==> src/rtl/stepper_move_ctrl.sv <==
// Stepper motor move controller: runs a counted move through an 8-entry phase table
// in wave, full or half-step mode, one step every period+1 clocks.
module stepper_move_ctrl #(
    parameter int unsigned DIV_W     = 16,
    parameter int unsigned CNT_W     = 12,
    parameter bit          IDLE_HOLD = 1'b1
) (
    input  logic             clk,
    input  logic             rst,
    input  logic             start,
    input  logic             dir,
    input  logic [1:0]       mode,
    input  logic [CNT_W-1:0] steps,
    input  logic [DIV_W-1:0] period,
    input  logic             abort,
    output logic [3:0]       coil_signals,
    output logic             busy,
    output logic             done,
    output logic [CNT_W-1:0] steps_left
);

    typedef enum logic {StIdle, StRun} state_e;

    state_e           state_q;
    logic [2:0]       idx_q;
    logic [2:0]       idx_step;
    logic [2:0]       delta;
    logic [DIV_W-1:0] tick_q;
    logic [DIV_W-1:0] period_q;
    logic             dir_q;
    logic [1:0]       mode_q;
    logic [3:0]       idle_coils;

    function automatic logic [3:0] phase(input logic [2:0] i);
        case (i)
            3'd0:    phase = 4'b1000;
            3'd1:    phase = 4'b1100;
            3'd2:    phase = 4'b0100;
            3'd3:    phase = 4'b0110;
            3'd4:    phase = 4'b0010;
            3'd5:    phase = 4'b0011;
            3'd6:    phase = 4'b0001;
            default: phase = 4'b1001;
        endcase
    endfunction

    // Full mode settles on odd indices, wave on even; half (and 11) always moves by one.
    always_comb begin
        delta = 3'd1;
        if (!mode_q[1]) begin
            if (mode_q[0]) delta = idx_q[0] ? 3'd2 : 3'd1;
            else           delta = idx_q[0] ? 3'd1 : 3'd2;
        end
        idx_step   = dir_q ? (idx_q - delta) : (idx_q + delta);
        idle_coils = IDLE_HOLD ? phase(idx_q) : 4'b0000;
    end

    always_ff @(posedge clk) begin
        if (rst) begin
            state_q      <= StIdle;
            idx_q        <= '0;
            tick_q       <= '0;
            period_q     <= '0;
            dir_q        <= 1'b0;
            mode_q       <= '0;
            steps_left   <= '0;
            busy         <= 1'b0;
            done         <= 1'b0;
            coil_signals <= 4'b0000;
        end else begin
            done <= 1'b0;
            unique case (state_q)
                StIdle: begin
                    coil_signals <= idle_coils;
                    if (start) begin
                        if (steps != '0) begin
                            state_q      <= StRun;
                            busy         <= 1'b1;
                            dir_q        <= dir;
                            mode_q       <= mode;
                            period_q     <= period;
                            steps_left   <= steps;
                            tick_q       <= '0;
                            coil_signals <= phase(idx_q);
                        end else begin
                            done <= 1'b1;
                        end
                    end
                end
                StRun: begin
                    if (abort) begin
                        // Abort wins over any step due this cycle; remaining count is kept.
                        state_q      <= StIdle;
                        busy         <= 1'b0;
                        tick_q       <= '0;
                        coil_signals <= idle_coils;
                    end else if (tick_q == period_q) begin
                        tick_q     <= '0;
                        idx_q      <= idx_step;
                        steps_left <= steps_left - CNT_W'(1);
                        if (steps_left == CNT_W'(1)) begin
                            state_q      <= StIdle;
                            busy         <= 1'b0;
                            done         <= 1'b1;
                            coil_signals <= IDLE_HOLD ? phase(idx_step) : 4'b0000;
                        end else begin
                            coil_signals <= phase(idx_step);
                        end
                    end else begin
                        tick_q <= tick_q + DIV_W'(1);
                    end
                end
                default: state_q <= StIdle;
            endcase
        end
    end

endmodule

==> config.mk <==
export PLATFORM = ihp-sg13g2
export DESIGN_NAME = stepper_move_ctrl
export DESIGN_NICKNAME = d
export VERILOG_FILES = /design/src/rtl/stepper_move_ctrl.sv
export SDC_FILE = /design/constraint.sdc
export NUM_CORES = 1
export LEC_CHECK = 0
export BUFFER_PORTS_ARGS = -buffer_cell sg13g2_buf_2
export CAP_MARGIN = 25
export CORE_MARGIN = 18
export CORE_UTILIZATION = 50
export DETAILED_ROUTE_END_ITERATION = 8
export GPL_TIMING_DRIVEN = 0
export HOLD_SLACK_MARGIN = 0.1
export PLACE_DENSITY = 0.75
export SYNTH_ARGS = -nofsm -noshare
export SYNTH_HDL_FRONTEND = slang
export SYNTH_SLANG_ARGS = --single-unit
==> constraint.sdc <==
create_clock -name clk -period 2.25 [get_ports clk]
set_input_delay 0.1125 -clock clk [delete_from_list [all_inputs] [get_ports clk]]
set_output_delay 0.1125 -clock clk [all_outputs]
set_load 0.02 [all_outputs]
==> results.yml, run 1 <==
yosys:
  synth-compound-area-share_pct: 15.2
  synth.yosys.seq_area_share_pct: 45.6
  synth_simple_gate_area_share_pct: 24.5
  synthDominantCellAreaShare_pct: 45.6
  synth_area_leaders: "dfrbpq_1 (46%), a21oi_1 (6.7%), nand2_1 (6.5%)"
  post_synth_xor_area_fraction_pct: 7.82
  number_of_synthesis_warnings: 1
  netlist-cell-type-count: 28
  syn-instance-count: 404
  synth_comb_area_leader: "simple AND/OR/NAND/NOR gates"
  synthesis.area_um2: 6130
  yosysMostFrequentCell: "dfrbpq_1"
  synth.area.mux_share_pct: 2.66
  synth_area_leader_cell: "dfrbpq_1"
  synthTopCellsByCount: "dfrbpq_1 (57), nand2_1 (55), a21oi_1 (45), nor2_1 (33), o21ai_1 (32)"
  ys_dominant_reg_cell: "dfrbpq_1"
  postSynthRegisterBits: 57
  per_instance_average_area_after_synthesis_um2: 15.2
die:
  floorplan.rows: 29
  initial_utilization_pct: 50.6
  floorplan.die.width_um: 147
  design.core.area_um2: 12100
  die_area_um2: 21500
  well_tap_count: 0
  top_level_ports: 53
  dieHeight_um: 147
grt:
  gr_overflow_total: 0
  grt_util_all_layers_pct: 9.23
  grt_pass1_vias: 3438
  grt_start_max_net_pins: 17
  grt_pass1_wl_mm: 22.3
  antenna_found_initial: 0
worst_hold_path:
  worst_hold_path.endpoint: "steps_left[0]$_SDFFE_PP0P_"
  hold_path.startpoint: "steps[0]"
  min_delay_path_depth: 4
  hold_path.class: "input pin to flip-flop"
power_and_ir_drop:
  vdd_ir_drop_max_v: 0.00517
  p_leak_nw: 296
  power.density_cell_area_nw_per_um2: 320
sta:
  final.period_utilization_pct: 88.9
  report.final.setup_viol: 0
  fmax_mhz: 500
  fanout_violations: 1
  slew_violations: 0
  hold_viol_final: 0
  slew_headroom_pct: 85.9
  grt_setup_unrepaired: "false"
  fin_ws_ns: 0.249
  layout_min_cycle_time_ns: 2.00
  timing.clock.skew_ns: 0.00514
  worst_pin_slew_ns: 0.354
  timing.setup.tns_ns: 0
routing:
  initialDrtViolationCount: 337
  drc_violation_count_after_routing: 0
  route.vias.total: 3410
  ant_nets: 0
  detail_route.first_pass.iterations: 4
  avgRoutedWirePerCell_um: 23.2
  drt-total-wl_mm: 13.7
  route.detailed.vias_per_inst: 5.77
critical_path:
  worst_r2r_endpoint: "coil_signals[2]$_SDFFE_PP0P_"
  critical-path-slowest-cell: "nor4_2"
  crit_path_max_fanout: 8
  cp_cell_sequence: "xnor2_1 -> nand4_1 -> nor4_2 -> buf_2 -> buf_1 -> buf_8 -> buf_1 -> nand4_1 -> a221oi_1"
  cp-end-kind: "flip-flop"
  r2r_setup_slack_ns: 0.25
  required_worst_endpoint_ns: 2.43
  timing.critical_path.from_type: "flip-flop"
  cpPeakStageDelay_ns: 0.26
  critical_path_class: "flip-flop to flip-flop"
  worst_r2r_startpoint: "tick_q[9]$_SDFFE_PP0P_"
  cp_data_arrival_time_ns: 2.18
  number_of_cells_on_the_worst_reg_to_reg_path: 9
placement:
  port-buffer-count: 52
  final_wtd_congestion: 0.481
  worst_setup_timing_slack_at_the_placement_stage_ns: 0.305
  hpwl_mm: 10.3
cts:
  clock_tree_root_buffer_cell: "buf_4"
  worst_path_clk_slew_ns: 0.03
  cts_buffer_count: 17
  ctsLongestPathBuffers: 2
  cts_hold_buffers: 32
  tritoncts: "built"
  cts_setup_buffers: 0
  clk-insertion-delay-late_ns: 0.33
  tritoncts_num_sinks: 57
  cts_repair_resize_count: 0
  htree_num_levels: 4
final_layout:
  area_delta_synth_final_pct: 32.6
  n_antenna_cell: 0
  num-nets-final: 621
  proportion_of_layout_cells_with_a_drive_suffix_above_1_pct: 12.5
status:
  run_status: "finished with violations"
  failed_checks: "fanout limit"
run:
  max_cap_viol_count: 0
## metal layers
layer   global-route usage (%)  wire length (µm)  vias up
Metal1                       -                 -     1764
Metal2                    26.0              7510     1517
Metal3                    12.3              5340      127
Metal4                   0.410               871        2
Metal5                       0                 4        -
## worst max-delay path, delay by kind of cell, from the launching register on
family                 cells  cell delay [ns]
XOR/XNOR                   1             0.16
AND/OR/NAND/NOR            3             0.61
flip-flops                 1             0.24
buffers and inverters      4             0.68
AO/OA/AOI/OAI              1             0.16
## where the power goes
group	switching [mW]	internal, mW
clock network	0.304	0.544
registers	0.0233	1.42
logic	0.166	0.137
## metrics by stage
step | util, % | hold slack [ns] | power, mW | area [µm²] | std cells
3_5_place_dp | 59.3 | 0.285 | 1.72 | 7170 | 535
4_1_cts | 67.2 | 0.101 | 2.61 | 8130 | 591
6_report | 67.2 | 0.118 | 2.60 | 8130 | 591
2_1_floorplan | - | 0.218 | 1.62 | 6540 | 460
3_3_place_gp | 57.9 | 0.283 | 1.70 | 7010 | 512
5_1_grt | 67.2 | 0.102 | 2.70 | 8130 | 591
## registers in the layout, summed over array words and instances, names as in the netlist
name / cells
period_q: 16
coil_signals: 4
dir_q: 1
done: 1
tick_q: 16
mode_q: 2
busy: 1
steps_left: 12
idx_q: 3
state_q: 1
## worst max path at each step
stage | startpoint | end | cells past startpoint | slack, ns
2_1_floorplan | tick_q[0]$_SDFFE_PP0P_ | idx_q[2]$_SDFFE_PP0P_ | 7 | 0.96
4_1_cts | tick_q[9]$_SDFFE_PP0P_ | coil_signals[2]$_SDFFE_PP0P_ | 9 | 0.28
3_5_place_dp | tick_q[9]$_SDFFE_PP0P_ | coil_signals[2]$_SDFFE_PP0P_ | 9 | 0.31
6_report | tick_q[9]$_SDFFE_PP0P_ | coil_signals[2]$_SDFFE_PP0P_ | 9 | 0.25
5_1_grt | tick_q[9]$_SDFFE_PP0P_ | coil_signals[2]$_SDFFE_PP0P_ | 9 | 0.11
3_3_place_gp | tick_q[0]$_SDFFE_PP0P_ | tick_q[10]$_SDFFE_PP0P_ | 7 | 0.73
## layout make-up
type,instances,area (µm²)
Fill cell,619,3980
Multi-Input combinational cell,311,3070
Sequential cell,57,2790
Timing Repair Buffer,107,1160
Tie cell,57,414
Clock buffer,17,392
Buffer,25,203
Inverter,10,54.4
Clock inverter,7,38.1
## placed cells by master, fill, tap and decap left out
| cell type | n |
|---|---|
| a21o_1 | 3 |
| a21oi_1 | 45 |
| a221oi_1 | 5 |
| a22oi_1 | 11 |
| and2_1 | 9 |
| and3_1 | 1 |
| and4_1 | 5 |
| buf_1 | 44 |
| buf_2 | 55 |
| buf_4 | 1 |
| buf_8 | 17 |
| dfrbpq_1 | 57 |
| dlygate4sd3_1 | 32 |
| inv_1 | 17 |
| mux2_1 | 9 |
| nand2_1 | 55 |
| nand2b_1 | 10 |
| nand3_1 | 12 |
| nand3b_1 | 5 |
| nand4_1 | 10 |
| nor2_1 | 33 |
| nor2b_1 | 12 |
| nor3_1 | 9 |
| nor4_1 | 6 |
| nor4_2 | 1 |
| o21ai_1 | 32 |
| or2_1 | 5 |
| tiehi | 57 |
| xnor2_1 | 19 |
| xor2_1 | 14 |
## logic make-up (layout without fill, tap and decap cells)
| family | after synthesis | in the layout |
|---|---|---|
| xor+xnor | 33 | 33 |
| mux | 9 | 9 |
| other cells | 1 | 57 |
| compound gates | 96 | 96 |
| flops | 57 | 57 |
| simple gates | 173 | 173 |
| buf+inv | 35 | 166 |
(Power assumes the default switching activity.)
==> run 2: changes to the inputs <==
--- a/config.mk
+++ b/config.mk
@@ -10,7 +10,6 @@
 export CORE_MARGIN = 18
 export CORE_UTILIZATION = 50
 export DETAILED_ROUTE_END_ITERATION = 8
-export GPL_TIMING_DRIVEN = 0
 export HOLD_SLACK_MARGIN = 0.1
 export PLACE_DENSITY = 0.75
 export SYNTH_ARGS = -nofsm -noshare
==> run 2 against run 1 <==
The flow still finishes with violations (fanout limit). Die area is the same. Combinational power fell by 6.9%. Clock skew barely moved. Fmax rose by 15%. Register-to-register slack improved by 0.26 ns. Design area shrank 1.6%. Critical path depth unchanged. Clock power barely moved. Utilization decreased by 1.1 points. Final cell count is 2.7% lower. Flip-flop and latch count did not move. Critical path type unchanged. Largest power group unchanged. Highest routed layer is now Metal4.
==> results.yml, run 2 (synthesized netlist as in run 1, its figures left out) <==
placement:
  port-buffer-count: 52
  final_wtd_congestion: 0.476
  worst_setup_timing_slack_at_the_placement_stage_ns: 0.548
  hpwl_mm: 9.30
sta:
  layout_min_cycle_time_ns: 1.74
  grt_setup_unrepaired: "false"
  timing.clock.skew_ns: 0.00504
  final.period_utilization_pct: 77.4
  slew_violations: 0
  fin_ws_ns: 0.509
  report.final.setup_viol: 0
  timing.setup.tns_ns: 0
  fanout_violations: 1
  hold_viol_final: 0
  fmax_mhz: 574
  slew_headroom_pct: 83.7
  worst_pin_slew_ns: 0.409
routing:
  route.detailed.vias_per_inst: 5.70
  detail_route.first_pass.iterations: 4
  drc_violation_count_after_routing: 0
  metal4WireLength_um: 441
  top_layer: "Metal4"
  routedLengthmetal2_mm: 7.03
  drt-total-wl_mm: 12.6
  route.metal3.wl_mm: 5.11
  route.vias.total: 3279
  ant_nets: 0
  initialDrtViolationCount: 269
  avgRoutedWirePerCell_um: 21.9
grt:
  grt_util_all_layers_pct: 8.46
  gr_overflow_total: 0
  antenna_found_initial: 0
  grt_pass1_vias: 3374
  grt_pass1_wl_mm: 20.7
  grt_start_max_net_pins: 17
power_and_ir_drop:
  p_leak_nw: 297
  power.density_cell_area_nw_per_um2: 323
  power.share.sequential_pct: 56.1
  power_switching_mw: 0.486
  sw_share_pct: 18.8
  vdd_ir_drop_max_v: 0.00423
  internal-power_mw: 2.10
  clock_power_share_pct: 32.9
  power_mw: 2.58
  combPwrFrac_pct: 10.9
die:
  dieHeight_um: 147
  die_area_um2: 21500
  floorplan.die.width_um: 147
  top_level_ports: 53
  well_tap_count: 0
  floorplan.rows: 29
  initial_utilization_pct: 50.6
  design.core.area_um2: 12100
final_layout:
  proportion_of_layout_cells_with_a_drive_suffix_above_1_pct: 12.2
  layout.cells.most_common_list: "dfrbpq_1 (57), tiehi (57), nand2_1 (55)"
  layout.core_utilization_pct: 66.1
  n_antenna_cell: 0
  num-nets-final: 605
  sequential_cell_area_um2: 2790
  multi_input_comb_area_um2: 3070
  area_delta_synth_final_pct: 30.5
  filler_cells_inserted: 632
  reg.largest.list: "period_q (16), tick_q (16), steps_left (12)"
cts:
  cts_buffer_count: 17
  tritoncts: "built"
  clock_tree_root_buffer_cell: "buf_4"
  cts_hold_buffers: 33
  cts_repair_resize_count: 0
  tritoncts_num_sinks: 57
  htree_num_levels: 4
  cts_setup_buffers: 0
  worst_path_clk_slew_ns: 0.03
  clk-insertion-delay-late_ns: 0.33
  ctsLongestPathBuffers: 2
run:
  max_cap_viol_count: 0
worst_hold_path:
  hold_path.class: "input pin to flip-flop"
  min_delay_path_depth: 4
  hold_path.startpoint: "start"
critical_path:
  crit_path_max_fanout: 8
  timing.critical_path.from_type: "flip-flop"
  number_of_cells_on_the_worst_reg_to_reg_path: 9
  cp-end-kind: "flip-flop"
  setup.worst_path.start: "tick_q[0]$_SDFFE_PP0P_"
  worst_r2r_startpoint: "tick_q[0]$_SDFFE_PP0P_"
  critical_path_class: "flip-flop to flip-flop"
  cp_data_arrival_time_ns: 1.95
  required_worst_endpoint_ns: 2.46
status:
  run_status: "finished with violations"
  failed_checks: "fanout limit"
[run 2: cell count changes in the layout (fill, tap and decap cells not counted)]
cell,change
buf_1,-13
buf_2,-3
dlygate4sd3_1,+1
buf_8,-1
[run 2: area by class of cell]
type,count,area share (%)
Inverter,10,0.681
Multi-Input combinational cell,311,38.4
Sequential cell,57,34.9
Clock inverter,7,0.476
Clock buffer,17,4.90
Tie cell,57,5.17
Timing Repair Buffer,116,15.4
[run 2: critical path, cell delays in order, from the launching register on]
cell      delay (ns)
dfrbpq_1        0.25
xnor2_1         0.13
nand4_1         0.15
nor4_2          0.18
buf_1           0.18
buf_1           0.18
a21oi_1         0.16
buf_1           0.19
o21ai_1         0.13
a21oi_1         0.08
[run 2: power by group through the flow]
stage	Combinational (mW)	Clock [mW]	Sequential [mW]
6_report	0.282	0.850	1.45
3_3_place_gp	0.236	0	1.46
3_5_place_dp	0.240	0	1.46
4_1_cts	0.276	0.867	1.45
2_1_floorplan	0.155	0	1.47
5_1_grt	0.311	0.917	1.45
[run 2: path summary, 6_finish.rpt]
check / to / slack, ns
worst max-delay path: steps_left[7]$_SDFFE_PP0P_ / 0.51
worst min register to register: period_q[12]$_SDFFE_PP0P_ / 0.31
worst min-delay path: tick_q[0]$_SDFFE_PP0P_ / 0.14
worst max register to register: steps_left[7]$_SDFFE_PP0P_ / 0.51
[run 2: routing by layer]
layer,up-vias,GRT usage [%]
Metal1,1728,-
Metal2,1472,22.7
Metal3,79,12.5
Metal4,0,0
Metal5,-,0
[run 2: stage by stage]
stage | hold slack, ns | cells | cell area (µm²)
after floorplan | 0.218 | 460 | 6540
after global placement | 0.283 | 518 | 7030
after detailed placement | 0.285 | 518 | 7030
after CTS | 0.121 | 575 | 8000
after global routing | 0.138 | 575 | 8000
final | 0.141 | 575 | 8000
==> run 3: changes to the inputs <==
--- a/config.mk
+++ b/config.mk
@@ -5,13 +5,14 @@
 export SDC_FILE = /design/constraint.sdc
 export NUM_CORES = 1
 export LEC_CHECK = 0
+export ABC_AREA = 1
 export BUFFER_PORTS_ARGS = -buffer_cell sg13g2_buf_2
 export CAP_MARGIN = 25
 export CORE_MARGIN = 18
 export CORE_UTILIZATION = 50
 export DETAILED_ROUTE_END_ITERATION = 8
 export HOLD_SLACK_MARGIN = 0.1
-export PLACE_DENSITY = 0.75
+export PLACE_DENSITY = 0.76
 export SYNTH_ARGS = -nofsm -noshare
 export SYNTH_HDL_FRONTEND = slang
 export SYNTH_SLANG_ARGS = --single-unit
==> constraint.sdc (replaced) <==
create_clock -name clk -period 1.65 [get_ports clk]
set_input_delay 0.0825 -clock clk [delete_from_list [all_inputs] [get_ports clk]]
set_output_delay 0.0825 -clock clk [all_outputs]
set_load 0.02 [all_outputs]
==> run 3 against run 2 <==
Critical endpoint is now period_q[15]$_SDFFE_PP0P_. Highest routed layer unchanged. Design area decreased by 1.7%. Power increased by 41%. Utilization increased by 2.7 points. The flow still finishes with violations (fanout limit).
==> results.yml, run 3 <==
die:
  floorplan.rows: 28
  well_tap_count: 0
  design.core.area_um2: 11400
  initial_utilization_pct: 51.7
  top_level_ports: 53
  floorplan.die.width_um: 145
  dieHeight_um: 145
  die_area_um2: 20900
sta:
  timing.clock.skew_ns: 0.00282
  fanout_violations: 1
  hold_viol_final: 0
  slew_headroom_pct: 90.0
  fmax_mhz: 631
  slew_violations: 0
  final.period_utilization_pct: 96.1
  layout_min_cycle_time_ns: 1.59
  report.final.setup_viol: 0
  worst_pin_slew_ns: 0.252
cts:
  worst_path_clk_slew_ns: 0.03
  tritoncts: "built"
  clk-insertion-delay-late_ns: 0.33
  ctsLongestPathBuffers: 2
  cts_buffer_count: 17
  htree_num_levels: 4
  tritoncts_num_sinks: 57
  clock_tree_root_buffer_cell: "buf_4"
yosys:
  synthTopCellsByCount: "a21oi_1 (58), dfrbpq_1 (57), nand2_1 (48), o21ai_1 (46), inv_1 (44)"
  post_synth_xor_area_fraction_pct: 4.92
  synth_simple_gate_area_share_pct: 22.8
  synth.yosys.seq_area_share_pct: 47.3
  synth-compound-area-share_pct: 17.4
  synthDominantCellAreaShare_pct: 47.3
  syn-instance-count: 406
  synth.area.mux_share_pct: 0
  ys_dominant_reg_cell: "dfrbpq_1"
  per_instance_average_area_after_synthesis_um2: 14.5
  synth_area_leaders: "dfrbpq_1 (47%), a21oi_1 (8.9%), o21ai_1 (7.1%)"
  postSynthRegisterBits: 57
  synthesis.area_um2: 5910
  synth_area_leader_cell: "dfrbpq_1"
  netlist-cell-type-count: 29
  number_of_synthesis_warnings: 1
  yosysMostFrequentCell: "a21oi_1"
  synth_comb_area_leader: "simple AND/OR/NAND/NOR gates"
critical_path:
  required_worst_endpoint_ns: 1.85
  cp_data_arrival_time_ns: 1.79
  worst_r2r_startpoint: "tick_q[3]$_SDFFE_PP0P_"
  timing.critical_path.from_type: "input pin"
  critical-path-slowest-cell: "dlygate4sd3_1"
  timing.critical_path.depth: 11
  cpPeakStageDelay_ns: 0.39
  crit_path_max_fanout: 8
  number_of_cells_on_the_worst_reg_to_reg_path: 11
  cp-end-kind: "flip-flop"
  setup.worst_path.start: "steps[10]"
  critPathTopFamily: "buffers and inverters"
  cp_cell_sequence: "dlygate4sd3_1 -> buf_2 -> nor4_1 -> nand3_1 -> nand2_2 -> buf_4 -> buf_8 -> buf_4 -> o21ai_1 -> dlygate4sd3_1 -> a21oi_1"
  critical_path.n_buffers_inverters: 6
  critical_path_class: "input pin to flip-flop"
routing:
  route.vias.total: 3227
  top_layer: "Metal4"
  avgRoutedWirePerCell_um: 21.1
  detail_route.first_pass.iterations: 4
  routedLengthmetal2_mm: 7.25
  route.metal3.wl_mm: 4.66
  ant_nets: 0
  metal4WireLength_um: 484
  drc_violation_count_after_routing: 0
  route.detailed.vias_per_inst: 5.50
  drt-total-wl_mm: 12.4
  initialDrtViolationCount: 220
grt:
  grt_pass1_vias: 3200
  gr_overflow_total: 0
  antenna_found_initial: 0
  grt_util_all_layers_pct: 8.29
  grt_pass1_wl_mm: 19.9
  grt_start_max_net_pins: 17
placement:
  final_wtd_congestion: 0.532
  port-buffer-count: 52
  dpl_cell_area_um2: 6780
  hpwl_mm: 8.91
final_layout:
  mostFrequentLayoutCell: "a21oi_1"
  n_antenna_cell: 0
  final_cell_area_um2: 7860
  proportion_of_layout_cells_with_a_drive_suffix_above_1_pct: 15.3
  area_delta_synth_final_pct: 33.1
  layout.cells.most_common_list: "a21oi_1 (58), dfrbpq_1 (57), tiehi (57)"
  reg.largest.list: "period_q (16), tick_q (16), steps_left (12)"
  num-nets-final: 617
worst_hold_path:
  hold_path.startpoint: "steps[11]"
  hold_path.class: "input pin to flip-flop"
  min_delay_path_depth: 6
status:
  run_status: "finished with violations"
  failed_checks: "fanout limit"
power_and_ir_drop:
  sw_share_pct: 19.8
  internal-power_mw: 2.91
  vdd_ir_drop_max_v: 0.00566
  clock_power_share_pct: 31.9
  power.density_cell_area_nw_per_um2: 462
  power.share.sequential_pct: 55.5
  p_leak_nw: 268
  power_switching_mw: 0.718
  combPwrFrac_pct: 12.6
  power_mw: 3.63
run:
  max_cap_viol_count: 0
## run 3: changes by cell type after synthesis, sizes merged, moves of 6 or more
| cell | previous run | this run |
|---|---|---|
| mux2 | 9 | 0 |
| and2 | 9 | 1 |
| o21ai | 32 | 46 |
| a21oi | 45 | 59 |
| nand3 | 12 | 18 |
| buf | 25 | 13 |
| nor3 | 9 | 16 |
| xor2 | 14 | 6 |
| inv | 10 | 47 |
| a22oi | 11 | 4 |
## run 3: power by group through the flow
| stage | Clock [mW] | Sequential [mW] | Combinational, mW |
|---|---|---|---|
| finish | 1.16 | 2.02 | 0.456 |
| global route | 1.24 | 2.02 | 0.505 |
| CTS | 1.18 | 2.02 | 0.444 |
| detailed placement | 0 | 2.03 | 0.386 |
| global placement | 0 | 2.03 | 0.378 |
| floorplan | 0 | 2.04 | 0.263 |
## run 3: kinds of logic after synthesis
kind of cell              Yosys count
AOI/OAI and AO/OA                 111
DFF                                57
xor gates and xnor gates           20
and+or+nand+nor                   157
other                               1
buffers and inverters              60
## run 3: layer usage
layer   track usage [%]  up-vias
Metal5                0        -
Metal4                0        0
Metal3             10.9       90
Metal2             24.0     1436
Metal1                -     1701
## run 3: what timing repair did
| action | in CTS | in global routing |
|---|---|---|
| hold buffers | 38 | 0 |
| setup buffers | 0 | 2 |
| setup endpoints to repair | 0 | 2 |
| gates resized for setup | 0 | 4 |
| endpoints found under the hold margin | 37 | 0 |
## run 3: worst paths after layout
kind / end / slack (ns)
setup / recovery: period_q[15]$_SDFFE_PP0P_ / 0.06
hold / removal: steps_left[9]$_SDFFE_PP0P_ / 0.22
setup reg to reg: steps_left[1]$_SDFFE_PP0P_ / 0.22
hold reg to reg: period_q[8]$_SDFFE_PP0P_ / 0.30
## run 3: final cells by class
| cell class | count | area (µm²) |
|---|---|---|
| Fill cell | 582 | 3570 |
| Sequential cell | 57 | 2790 |
| Multi-Input combinational cell | 288 | 2670 |
| Timing Repair Buffer | 114 | 1300 |
| Tie cell | 57 | 414 |
| Clock buffer | 17 | 392 |
| Inverter | 47 | 261 |
| Clock inverter | 7 | 38.1 |
## run 3: worst min-delay path, stage by stage
cell     delay, ns
buf_2         0.06
nor4_1        0.05
nand3_1       0.09
nand2_2       0.07
nand2_2       0.09
a21oi_1       0.07
## run 3: stage by stage
step | worst slack (ns) | hold slack (ns) | TNS, ns | std cells | util, %
after floorplan | 0.428 | 0.218 | 0 | 462 | -
after global placement | 0.298 | 0.282 | 0 | 523 | 59.3
after detailed placement | 0.248 | 0.293 | 0 | 523 | 59.3
after CTS | 0.00431 | 0.136 | 0 | 585 | 68.5
after global routing | -0.00487 | 0.217 | -0.00487 | 587 | 68.8
final | 0.0650 | 0.217 | 0 | 587 | 68.8
